$ cat config.mk
export PLATFORM = ihp-sg13g2
export DESIGN_NAME = updown_count_monitor_flat
export DESIGN_NICKNAME = d
export VERILOG_FILES = /design/src/rtl/updown_count_monitor_pkg.sv /design/src/rtl/updown_count_monitor_if.sv /design/src/rtl/updown_count_monitor_predictor.sv /design/src/rtl/updown_count_monitor.sv /design/src/flat_wrapper.sv
export SDC_FILE = /design/constraint.sdc
export NUM_CORES = 1
export LEC_CHECK = 0
export BUFFER_PORTS_ARGS = -buffer_cell sg13g2_buf_2
export CAP_MARGIN = 20
export CORE_MARGIN = 20
export CORE_UTILIZATION = 30
export CTS_BUF_LIST = sg13g2_buf_8
export CTS_CLUSTER_SIZE = 6
export DETAILED_ROUTE_END_ITERATION = 10
export PLACE_DENSITY = 0.57
export SKIP_LAST_GASP = 1
export SYNTH_ARGS = -nofsm -noshare
export SYNTH_HDL_FRONTEND = slang
export SYNTH_SLANG_ARGS = --single-unit
$ cat constraint.sdc
create_clock -name clk -period 1.31 [get_ports clk]
set_input_delay 0.1965 -clock clk [delete_from_list [all_inputs] [get_ports clk]]
set_output_delay 0.1965 -clock clk [all_outputs]
set_load 0.02 [all_outputs]
$ cat src/rtl/updown_count_monitor_pkg.sv
// Package for the up/down counter monitor.
// Holds the FSM state encoding, the error counter width and the shared
// next-count prediction used by the predictor.
package updown_mon_pkg;

    typedef enum logic [1:0] {
        UNLOCKED = 2'd0,
        LOCKED   = 2'd1,
        FAULT    = 2'd2
    } mon_state_e;

    localparam int ERR_W     = 8;
    // Carrier width for next_count. It must be larger than any counter width W.
    localparam int CNT_MAX_W = 31;

    // Next value of a w-bit up/down counter. A counter reset takes priority
    // over the direction. The result wraps modulo 2**w.
    function automatic logic [CNT_MAX_W-1:0] next_count(
        input logic [CNT_MAX_W-1:0] val,
        input logic                 up,
        input logic                 rst,
        input int                   w
    );
        logic [CNT_MAX_W-1:0] mask;
        logic [CNT_MAX_W-1:0] sum;
        mask = CNT_MAX_W'((64'd1 << w) - 64'd1);
        if (rst)     sum = '0;
        else if (up) sum = val + CNT_MAX_W'(1);
        else         sum = val - CNT_MAX_W'(1);
        return sum & mask;
    endfunction

endpackage

$ cat src/rtl/updown_count_monitor_if.sv
// Bus between the observed counter/control side and the monitor.
//   master : drives the sampled counter signals and the controls (en, clr).
//   slave  : the monitor. It takes those signals in and drives the status
//            signals out: locked, fault, err, err_cnt, dir, wrap_up, wrap_dn.
interface updown_count_monitor_if
    import updown_mon_pkg::*;
#(
    parameter int W      = 3,
    parameter int WRAP_W = 16
);
    logic              en;
    logic              cnt_rst;
    logic              cnt_up;
    logic [W-1:0]      cnt_val;
    logic              clr;
    logic              locked;
    logic              fault;
    logic              err;
    logic [ERR_W-1:0]  err_cnt;
    logic              dir;
    logic [WRAP_W-1:0] wrap_up;
    logic [WRAP_W-1:0] wrap_dn;

    modport master (
        output en, cnt_rst, cnt_up, cnt_val, clr,
        input  locked, fault, err, err_cnt, dir, wrap_up, wrap_dn
    );

    modport slave (
        input  en, cnt_rst, cnt_up, cnt_val, clr,
        output locked, fault, err, err_cnt, dir, wrap_up, wrap_dn
    );
endinterface

$ cat src/rtl/updown_count_monitor_predictor.sv
// count_predictor: holds the expected next count and the step behind it.
//   clk, reset      : clock and asynchronous active-low reset
//   upd             : load a new prediction from this sample
//   cnt_rst/up/val  : the observed counter signals
//   match           : the observed value equals the armed prediction
//   step_up/rst     : direction and reset flag of the predicted step
//   is_wrap_up/dn   : the predicted step is a wrap (reset steps never are)
module count_predictor
    import updown_mon_pkg::*;
#(
    parameter int W = 3
) (
    input  logic         clk,
    input  logic         reset,
    input  logic         upd,
    input  logic         cnt_rst,
    input  logic         cnt_up,
    input  logic [W-1:0] cnt_val,
    output logic         match,
    output logic         step_up,
    output logic         step_rst,
    output logic         is_wrap_up,
    output logic         is_wrap_dn
);
    logic [W-1:0] exp_q;
    logic [W-1:0] prev_val;
    logic [W-1:0] nxt;

    assign nxt = W'(next_count(CNT_MAX_W'(cnt_val), cnt_up, cnt_rst, W));

    // The prediction always resyncs from the observed value, even after a mismatch.
    always_ff @(posedge clk or negedge reset) begin
        if (!reset) begin
            exp_q    <= '0;
            prev_val <= '0;
            step_up  <= 1'b0;
            step_rst <= 1'b0;
        end else if (upd) begin
            exp_q    <= nxt;
            prev_val <= cnt_val;
            step_up  <= cnt_up;
            step_rst <= cnt_rst;
        end
    end

    assign match      = (cnt_val == exp_q);
    assign is_wrap_up = step_up  && !step_rst && (prev_val == {W{1'b1}});
    assign is_wrap_dn = !step_up && !step_rst && (prev_val == '0);
endmodule

$ cat src/rtl/updown_count_monitor.sv
// updown_count_monitor: passive checker for a W-bit up/down counter.
//   clk   : clock
//   reset : asynchronous active-low reset
//   bus   : slave modport. The counter signals and the en/clr controls come in.
//           The status signals go out: locked, fault, err, err_cnt, dir, wraps.
// The predictor arms an expected value. This module runs the
// UNLOCKED/LOCKED/FAULT FSM and holds the error and wrap counters.
module updown_count_monitor
    import updown_mon_pkg::*;
#(
    parameter int W       = 3,
    parameter int MAX_ERR = 4,
    parameter int WRAP_W  = 16
) (
    input logic                   clk,
    input logic                   reset,
    updown_count_monitor_if.slave bus
);
    localparam logic [ERR_W:0] MAX_ERR_L = (ERR_W+1)'(MAX_ERR);

    mon_state_e        state_q, state_d;
    logic              match, step_up, step_rst, is_wrap_up, is_wrap_dn;
    logic              upd, hit, miss;
    logic              err_q, dir_q;
    logic [ERR_W-1:0]  err_cnt_q;
    logic [ERR_W:0]    err_inc;
    logic [WRAP_W-1:0] wrap_up_q, wrap_dn_q;

    // The prediction is frozen in FAULT. Compares happen only while LOCKED.
    assign upd     = bus.en && (state_q != FAULT);
    assign hit     = bus.en && (state_q == LOCKED) && match;
    assign miss    = bus.en && (state_q == LOCKED) && !match;
    assign err_inc = {1'b0, err_cnt_q} + (ERR_W+1)'(1);

    count_predictor #(.W(W)) u_pred (
        .clk        (clk),
        .reset      (reset),
        .upd        (upd),
        .cnt_rst    (bus.cnt_rst),
        .cnt_up     (bus.cnt_up),
        .cnt_val    (bus.cnt_val),
        .match      (match),
        .step_up    (step_up),
        .step_rst   (step_rst),
        .is_wrap_up (is_wrap_up),
        .is_wrap_dn (is_wrap_dn)
    );

    always_ff @(posedge clk or negedge reset) begin
        if (!reset) state_q <= UNLOCKED;
        else        state_q <= state_d;
    end

    // If clr arrives on the same edge as a fatal mismatch, it zeroes err_cnt,
    // so the monitor stays LOCKED.
    always_comb begin
        state_d = state_q;
        case (state_q)
            UNLOCKED: if (bus.en) state_d = LOCKED;
            LOCKED:   if (miss && !bus.clr && (err_inc >= MAX_ERR_L)) state_d = FAULT;
            FAULT:    if (bus.clr) state_d = UNLOCKED;
            default:  state_d = UNLOCKED;
        endcase
    end

    always_ff @(posedge clk or negedge reset) begin
        if (!reset) begin
            err_q     <= 1'b0;
            dir_q     <= 1'b0;
            err_cnt_q <= '0;
            wrap_up_q <= '0;
            wrap_dn_q <= '0;
        end else begin
            err_q <= miss;
            // Credit the step that was predicted on the previous edge.
            if (hit && !step_rst) dir_q <= step_up;
            if (bus.clr) begin
                err_cnt_q <= '0;
                wrap_up_q <= '0;
                wrap_dn_q <= '0;
            end else begin
                if (miss && (err_cnt_q != '1))
                    err_cnt_q <= err_cnt_q + ERR_W'(1);
                if (hit && is_wrap_up && (wrap_up_q != '1))
                    wrap_up_q <= wrap_up_q + WRAP_W'(1);
                if (hit && is_wrap_dn && (wrap_dn_q != '1))
                    wrap_dn_q <= wrap_dn_q + WRAP_W'(1);
            end
        end
    end

    assign bus.locked  = (state_q == LOCKED);
    assign bus.fault   = (state_q == FAULT);
    assign bus.err     = err_q;
    assign bus.err_cnt = err_cnt_q;
    assign bus.dir     = dir_q;
    assign bus.wrap_up = wrap_up_q;
    assign bus.wrap_dn = wrap_dn_q;
endmodule
$ cat src/flat_wrapper.sv
// flat-port wrapper written by rule: the top's interface ports become plain ports
module updown_count_monitor_flat import updown_mon_pkg::*;
#(
    parameter int W       = 3,
    parameter int MAX_ERR = 4,
    parameter int WRAP_W  = 16
)
  (clk, reset, bus_en, bus_cnt_rst, bus_cnt_up, bus_cnt_val, bus_clr, bus_locked, bus_fault, bus_err, bus_err_cnt, bus_dir, bus_wrap_up, bus_wrap_dn);
  updown_count_monitor_if #(.W(W), .WRAP_W(WRAP_W)) bus_i ();
  input logic clk;
  input logic reset;
  input wire logic [$bits(bus_i.en)-1:0] bus_en;
  input wire logic [$bits(bus_i.cnt_rst)-1:0] bus_cnt_rst;
  input wire logic [$bits(bus_i.cnt_up)-1:0] bus_cnt_up;
  input wire logic [$bits(bus_i.cnt_val)-1:0] bus_cnt_val;
  input wire logic [$bits(bus_i.clr)-1:0] bus_clr;
  output wire logic [$bits(bus_i.locked)-1:0] bus_locked;
  output wire logic [$bits(bus_i.fault)-1:0] bus_fault;
  output wire logic [$bits(bus_i.err)-1:0] bus_err;
  output wire logic [$bits(bus_i.err_cnt)-1:0] bus_err_cnt;
  output wire logic [$bits(bus_i.dir)-1:0] bus_dir;
  output wire logic [$bits(bus_i.wrap_up)-1:0] bus_wrap_up;
  output wire logic [$bits(bus_i.wrap_dn)-1:0] bus_wrap_dn;
  assign bus_i.en = bus_en;
  assign bus_i.cnt_rst = bus_cnt_rst;
  assign bus_i.cnt_up = bus_cnt_up;
  assign bus_i.cnt_val = bus_cnt_val;
  assign bus_i.clr = bus_clr;
  assign bus_locked = bus_i.locked;
  assign bus_fault = bus_i.fault;
  assign bus_err = bus_i.err;
  assign bus_err_cnt = bus_i.err_cnt;
  assign bus_dir = bus_i.dir;
  assign bus_wrap_up = bus_i.wrap_up;
  assign bus_wrap_dn = bus_i.wrap_dn;
  updown_count_monitor #(.W(W), .MAX_ERR(MAX_ERR), .WRAP_W(WRAP_W)) u_core (.clk(clk), .reset(reset), .bus(bus_i));
endmodule
==> results.yml, run 1 <==
layout:
  diodes: 0
  post-route-util_pct: 39.5
  layout_commonest_cell: "buf_2"
  nFillCells: 1072
  drive_gt1_share_pct: 23.8
  final_nets: 440
  final_cells: 433
  layout_common_cells: "66 x buf_2, 52 x buf_1, 45 x dfrbpq_1"
  syn_to_final_growth_pct: 25.1
  multi_input_area_sq_um: 2470
  seq_area_sq_um: 2560
power:
  power.leakage_nw: 633
  vdd_ir_drop_max_v: 0.00564
  finalPower_mw: 3.38
  powerDensity_nw_per_um2: 524
grt:
  grt_overflow: 0
  antenna_found_initial: 0
  grt_start_max_net_pins: 9
  grt_pass1_wl_mm: 16.9
  grt_use_total_pct: 5.10
  grt_pass1_vias: 2586
floorplan:
  num_tap_cells: 0
  initial_core_util_pct: 31.6
  io_pins: 53
  dieArea_sq_um: 29200
  fp-row-count: 33
  fp.dieH_um: 171
  die_x_um: 171
  fp.coreArea_sq_um: 16300
sta:
  slew_headroom_pct: 91.1
  min_period_ps: 1290
  setup_viol: 0
  finClkSkew_ps: 3.84
  tightestPinTransition_ps: 222
  drv_slew: 0
  fin_ws_ps: 21.4
  drv_fanout: 0
  rsz0062_at_grt: "true"
  finalCritPeriodShare_pct: 98.4
  clock.fmax_mhz: 776
  finalHoldViolations: 0
detailed_routing:
  via_per_inst: 5.90
  dr.first_iter.drc_count: 93
  avgRoutedWirePerCell_um: 25.2
  first_pass_iters: 4
  wl_mm: 10.9
  ant_nets: 0
  dr_total_vias: 2553
  drc: 0
clocking:
  cts_root_buffer: "buf_8"
  clock_latency_ps: 180
  cts_buffers: 9
  cts_tree: "built"
  clk_pin_slew_ps: 30
  clock_path_buffers: 2
  cts_sinks: 52
  hold_buffers: 0
  h-tree-depth: 3
run_status:
  status: "completed"
worst_setup_path:
  reg2reg_from: "u_core.u_pred.prev_val[2]"
  crit_buf_inv: 3
  cp.arrival_ps: 1350
  path_cells: "buf_2, nand4_1, buf_2, nor4_2, buf_1, and4_1, or2_1, and3_1"
  crit_path_start: "u_core.u_pred.prev_val[2]"
  crit_type: "register to register"
  cp_common_cell: "buf_2"
  start_kind: "register"
  crit_family: "simple AND/OR/NAND/NOR gates"
  crit_slowest_cell: "dfrbpq_1"
  endpoint_kind: "register"
  slowest_delay_ps: 190
  critPathMaxFanout: 3
  critPathRequiredTime_ps: 1370
synthesis:
  yosysTopAreaCell: "dfrbpq_1"
  netlist.area_leader.share_pct: 49.5
  postSynthAreaPerCell_sq_um: 16.7
  synth_warnings: 1
  syn_inst: 308
  synth_ff_type: "dfrbpq_1"
  yosysSeqAreaShare_pct: 49.5
  synth_cell_types: 29
  syn_area_sq_um: 5150
  ys_seq_elements: 52
  synth_area_leaders: "dfrbpq_1 50%, mux2_1 7.8%, nor2_1 4.4%"
  syn-num-nets: 317
placement:
  dp_cells: 413
  dp_slack_ps: -54.6
  gp_congestion: 0.497
  portBuffers: 52
  hpwl_mm: 8.52
job:
  max_cap_violations: 0
hold_path:
  min_from: "bus_clr"
  hp-class: "primary input to register"
-- Yosys cell counts (4+ instances only) --
library cell and instances:
dfrbpq_1 52, nor2_1 31, inv_1 22, mux2_1 22, nor3_1 20, nand2_1 16, nand3_1 16, nor2b_1 15
a21oi_1 14, o21ai_1 14, buf_1 11, nand4_1 11, nor4_1 10, and4_1 7, xnor2_1 6, and2_1 5
nand2b_1 4, nand3b_1 4, or3_1 4, xor2_1 4
-- path summary, 6_finish.rpt --
check                                              end  slack, ps  cells after the start
worst max-delay path            u_core.bus.wrap_up[14]         20                      8
worst min-delay path            u_core.bus.wrap_dn[12]        200                      2
worst max register to register  u_core.bus.wrap_up[14]         20                      8
worst min register to register   u_core.bus.err_cnt[3]        320                      2
max in group asynchronous            u_core.state_q[0]        650                      3
min in group asynchronous        u_core.bus.wrap_up[7]        240                      1
-- metal layers --
| layer | vias up | track usage [%] | routed length (um) |
|---|---|---|---|
| Metal5 | - | 0 | 0 |
| Metal4 | 0 | 0 | 117 |
| Metal1 | 1381 | - | - |
| Metal2 | 1149 | 12.6 | 5840 |
| Metal3 | 23 | 8.33 | 4940 |
-- flip-flops by register name, summed over array words and instances (netlist names) --
signal and flops:
u_core.bus.wrap_dn 16, u_core.u_pred.exp_q 3, u_core.bus.wrap_up 16, u_core.bus.dir 1
u_core.u_pred.step_up 1, u_core.state_q 2, u_core.bus.err 1, u_core.u_pred.step_rst 1
u_core.u_pred.prev_val 3, u_core.bus.err_cnt 8
-- cell families (layout without fill, tap and decap cells) --
group / Yosys count / count (layout) / share of synthesized area, %
DFF: 52 / 52 / 49.5
AOI/OAI and AO/OA: 33 / 33 / 6.17
buffers and inverters: 33 / 158 / 3.88
xor gates and xnor gates: 10 / 10 / 2.82
muxes: 22 / 22 / 7.76
and+or+nand+nor: 158 / 158 / 29.9
-- metrics by stage --
step / TNS (ps) / hold slack [ps] / area [sq um]
after floorplan: 0 / 294 / 5150
after global placement: -34.4 / 313 / 6050
after detailed placement: -246 / 316 / 6050
after CTS: -7.77 / 200 / 6290
after global routing: -145 / 208 / 6440
final: 0 / 201 / 6440
-- area by class of cell --
type | count | area share (%)
clock buffer | 9 | 3.30
timing repair buffer | 123 | 16.4
inverter | 22 | 1.86
clock inverter | 4 | 0.338
multi-input combinational | 223 | 38.3
sequential | 52 | 39.8
-- where the power goes --
| part | internal [mW] | total (mW) | switching [mW] |
|---|---|---|---|
| registers | 2.21 | 2.23 | 0.0246 |
| logic | 0.0965 | 0.232 | 0.135 |
| clock network | 0.515 | 0.910 | 0.395 |
| total | 2.82 | 3.38 | 0.555 |
-- repair_timing --
item,4_1_cts,5_1_grt
endpoints found under the setup margin,2,33
pin swaps,1,15
setup buffers,0,8
resized for setup,1,17
Note: power is estimated with default switching activity, not from simulation.
==> run 2: changes to the inputs <==
--- a/config.mk
+++ b/config.mk
@@ -7,6 +7,7 @@
 export LEC_CHECK = 0
 export BUFFER_PORTS_ARGS = -buffer_cell sg13g2_buf_2
 export CAP_MARGIN = 20
+export CORE_ASPECT_RATIO = 0.5
 export CORE_MARGIN = 20
 export CORE_UTILIZATION = 30
 export CTS_BUF_LIST = sg13g2_buf_8
==> results.yml, run 2 (synthesis results as in run 1) <==
detailed_routing:
  drc: 0
  ant_nets: 0
  dr.first_iter.drc_count: 122
  wl_mm: 10.6
  avgRoutedWirePerCell_um: 24.9
  via_per_inst: 5.78
  dr_total_vias: 2450
  first_pass_iters: 4
worst_setup_path:
  crit_slowest_cell: "dfrbpq_2"
  cp.arrival_ps: 1290
  slowest_delay_ps: 210
  regToRegSetupSlack_ps: 70
  path_cells: "nand4_1, buf_2, nor4_2, nand4_1, buf_2, o21ai_1, a21oi_1"
  start_kind: "register"
  crit_type: "register to register"
  critPathMaxFanout: 6
  critPathRequiredTime_ps: 1360
  endpoint_kind: "register"
layout:
  final_cell_area_sq_um: 6350
  nFillCells: 1023
  final_nets: 431
  diodes: 0
  layout_commonest_cell: "buf_2"
  syn_to_final_growth_pct: 23.4
  post-route-util_pct: 39.5
  multi_input_area_sq_um: 2430
  seq_area_sq_um: 2550
  layout_common_cells: "59 x buf_2, 48 x dfrbpq_1, 47 x buf_1"
  drive_gt1_share_pct: 21.7
  final_cells: 424
placement:
  place_area_sq_um: 6020
  dp_slack_ps: -53.0
  gp_congestion: 0.488
  dp_cells: 404
  hpwl_mm: 8.08
  portBuffers: 52
sta:
  setup_viol: 0
  final.setup.tns_ps: 0
  drv_fanout: 0
  tightestPinTransition_ps: 226
  hold_slack_ps: 231
  slew_headroom_pct: 91.0
  min_period_ps: 1240
  fin_ws_ps: 71.6
  finalCritPeriodShare_pct: 94.5
  finalHoldViolations: 0
  clock.fmax_mhz: 808
  finClkSkew_ps: 4.43
  drv_slew: 0
floorplan:
  initial_core_util_pct: 32.0
  dieArea_sq_um: 29900
  fp-row-count: 23
  fp.dieH_um: 133
  io_pins: 53
  die_x_um: 225
  fp.coreArea_sq_um: 16100
  num_tap_cells: 0
clocking:
  h-tree-depth: 3
  cts_tree: "built"
  cts_root_buffer: "buf_8"
  hold_buffers: 0
  clock_latency_ps: 180
  clock_path_buffers: 2
  clk_pin_slew_ps: 30
  cts_buffers: 9
  cts_sinks: 52
power:
  p_int_mw: 2.82
  combPwrFrac_pct: 6.8
  p_sw_share_pct: 16.6
  finalPower_mw: 3.38
  seq_power_share_pct: 66.0
  power.leakage_nw: 634
  powerDensity_nw_per_um2: 532
  p_switching_uw: 560
  vdd_ir_drop_max_v: 0.00587
  pwr-share-clk_pct: 27.2
grt:
  grt_overflow: 0
  grt_pass1_vias: 2527
  grt_use_total_pct: 4.75
  grt_pass1_wl_mm: 16.5
  grt_start_max_net_pins: 9
  antenna_found_initial: 0
run_status:
  status: "completed"
hold_path:
  hp-class: "primary input to register"
job:
  max_cap_violations: 0
run 2: changes by cell type in the layout (fill, tap and decap cells not counted), moves of 2 or more:
| cell | previous run | this run |
|---|---|---|
| buf_2 | 66 | 59 |
| dfrbpq_1 | 45 | 48 |
| nor4_1 | 6 | 8 |
| dfrbpq_2 | 7 | 4 |
| buf_4 | 4 | 6 |
| buf_1 | 52 | 47 |
| nor4_2 | 7 | 5 |
run 2: worst paths after layout:
path	startpoint	endpoint	cells after the start
worst min register to register	u_core.bus.dir	u_core.bus.dir	1
max in group asynchronous	reset	u_core.bus.wrap_dn[1]	3
min in group asynchronous	reset	u_core.bus.wrap_up[13]	1
worst max-delay path	u_core.bus.wrap_up[1]	u_core.bus.wrap_up[9]	7
worst max register to register	u_core.bus.wrap_up[1]	u_core.bus.wrap_up[9]	7
worst min-delay path	bus_cnt_rst	u_core.u_pred.exp_q[0]	3
run 2: worst max-delay path, delay by kind of cell, from the launching register on:
| family | cells | cell delay, ps |
|---|---|---|
| simple gates | 3 | 480 |
| buf+inv | 2 | 260 |
| flops | 1 | 210 |
| compound gates | 2 | 160 |
run 2: power by group through the flow:
| stage | clock network, mW | registers (mW) | logic [mW] |
|---|---|---|---|
| floorplan | 0 | 2.26 | 0.0961 |
| global placement | 0 | 2.25 | 0.229 |
| detailed placement | 0 | 2.25 | 0.229 |
| global route | 0.995 | 2.23 | 0.254 |
| finish | 0.918 | 2.23 | 0.231 |
| CTS | 0.947 | 2.23 | 0.230 |
run 2: what timing repair did:
action | 4_1_cts | 5_1_grt
pin swaps | 1 | 8
setup buffers | 1 | 6
resized for setup | 0 | 6
setup endpoints to repair | 4 | 13
run 2: layout make-up:
type                    instances  share of cell area, %
flip-flops and latches         52                   40.2
repair buffers                114                   15.9
clock inverters                 4                  0.343
inverters                      22                   1.89
multi-input cells             223                   38.3
clock buffers                   9                   3.34
run 2: per-layer routing:
layer	GRT usage [%]	wire length, um	vias up
Metal5	0	0	-
Metal1	-	-	1358
Metal3	7.78	4660	12
Metal4	0	36	0
Metal2	11.7	5860	1080
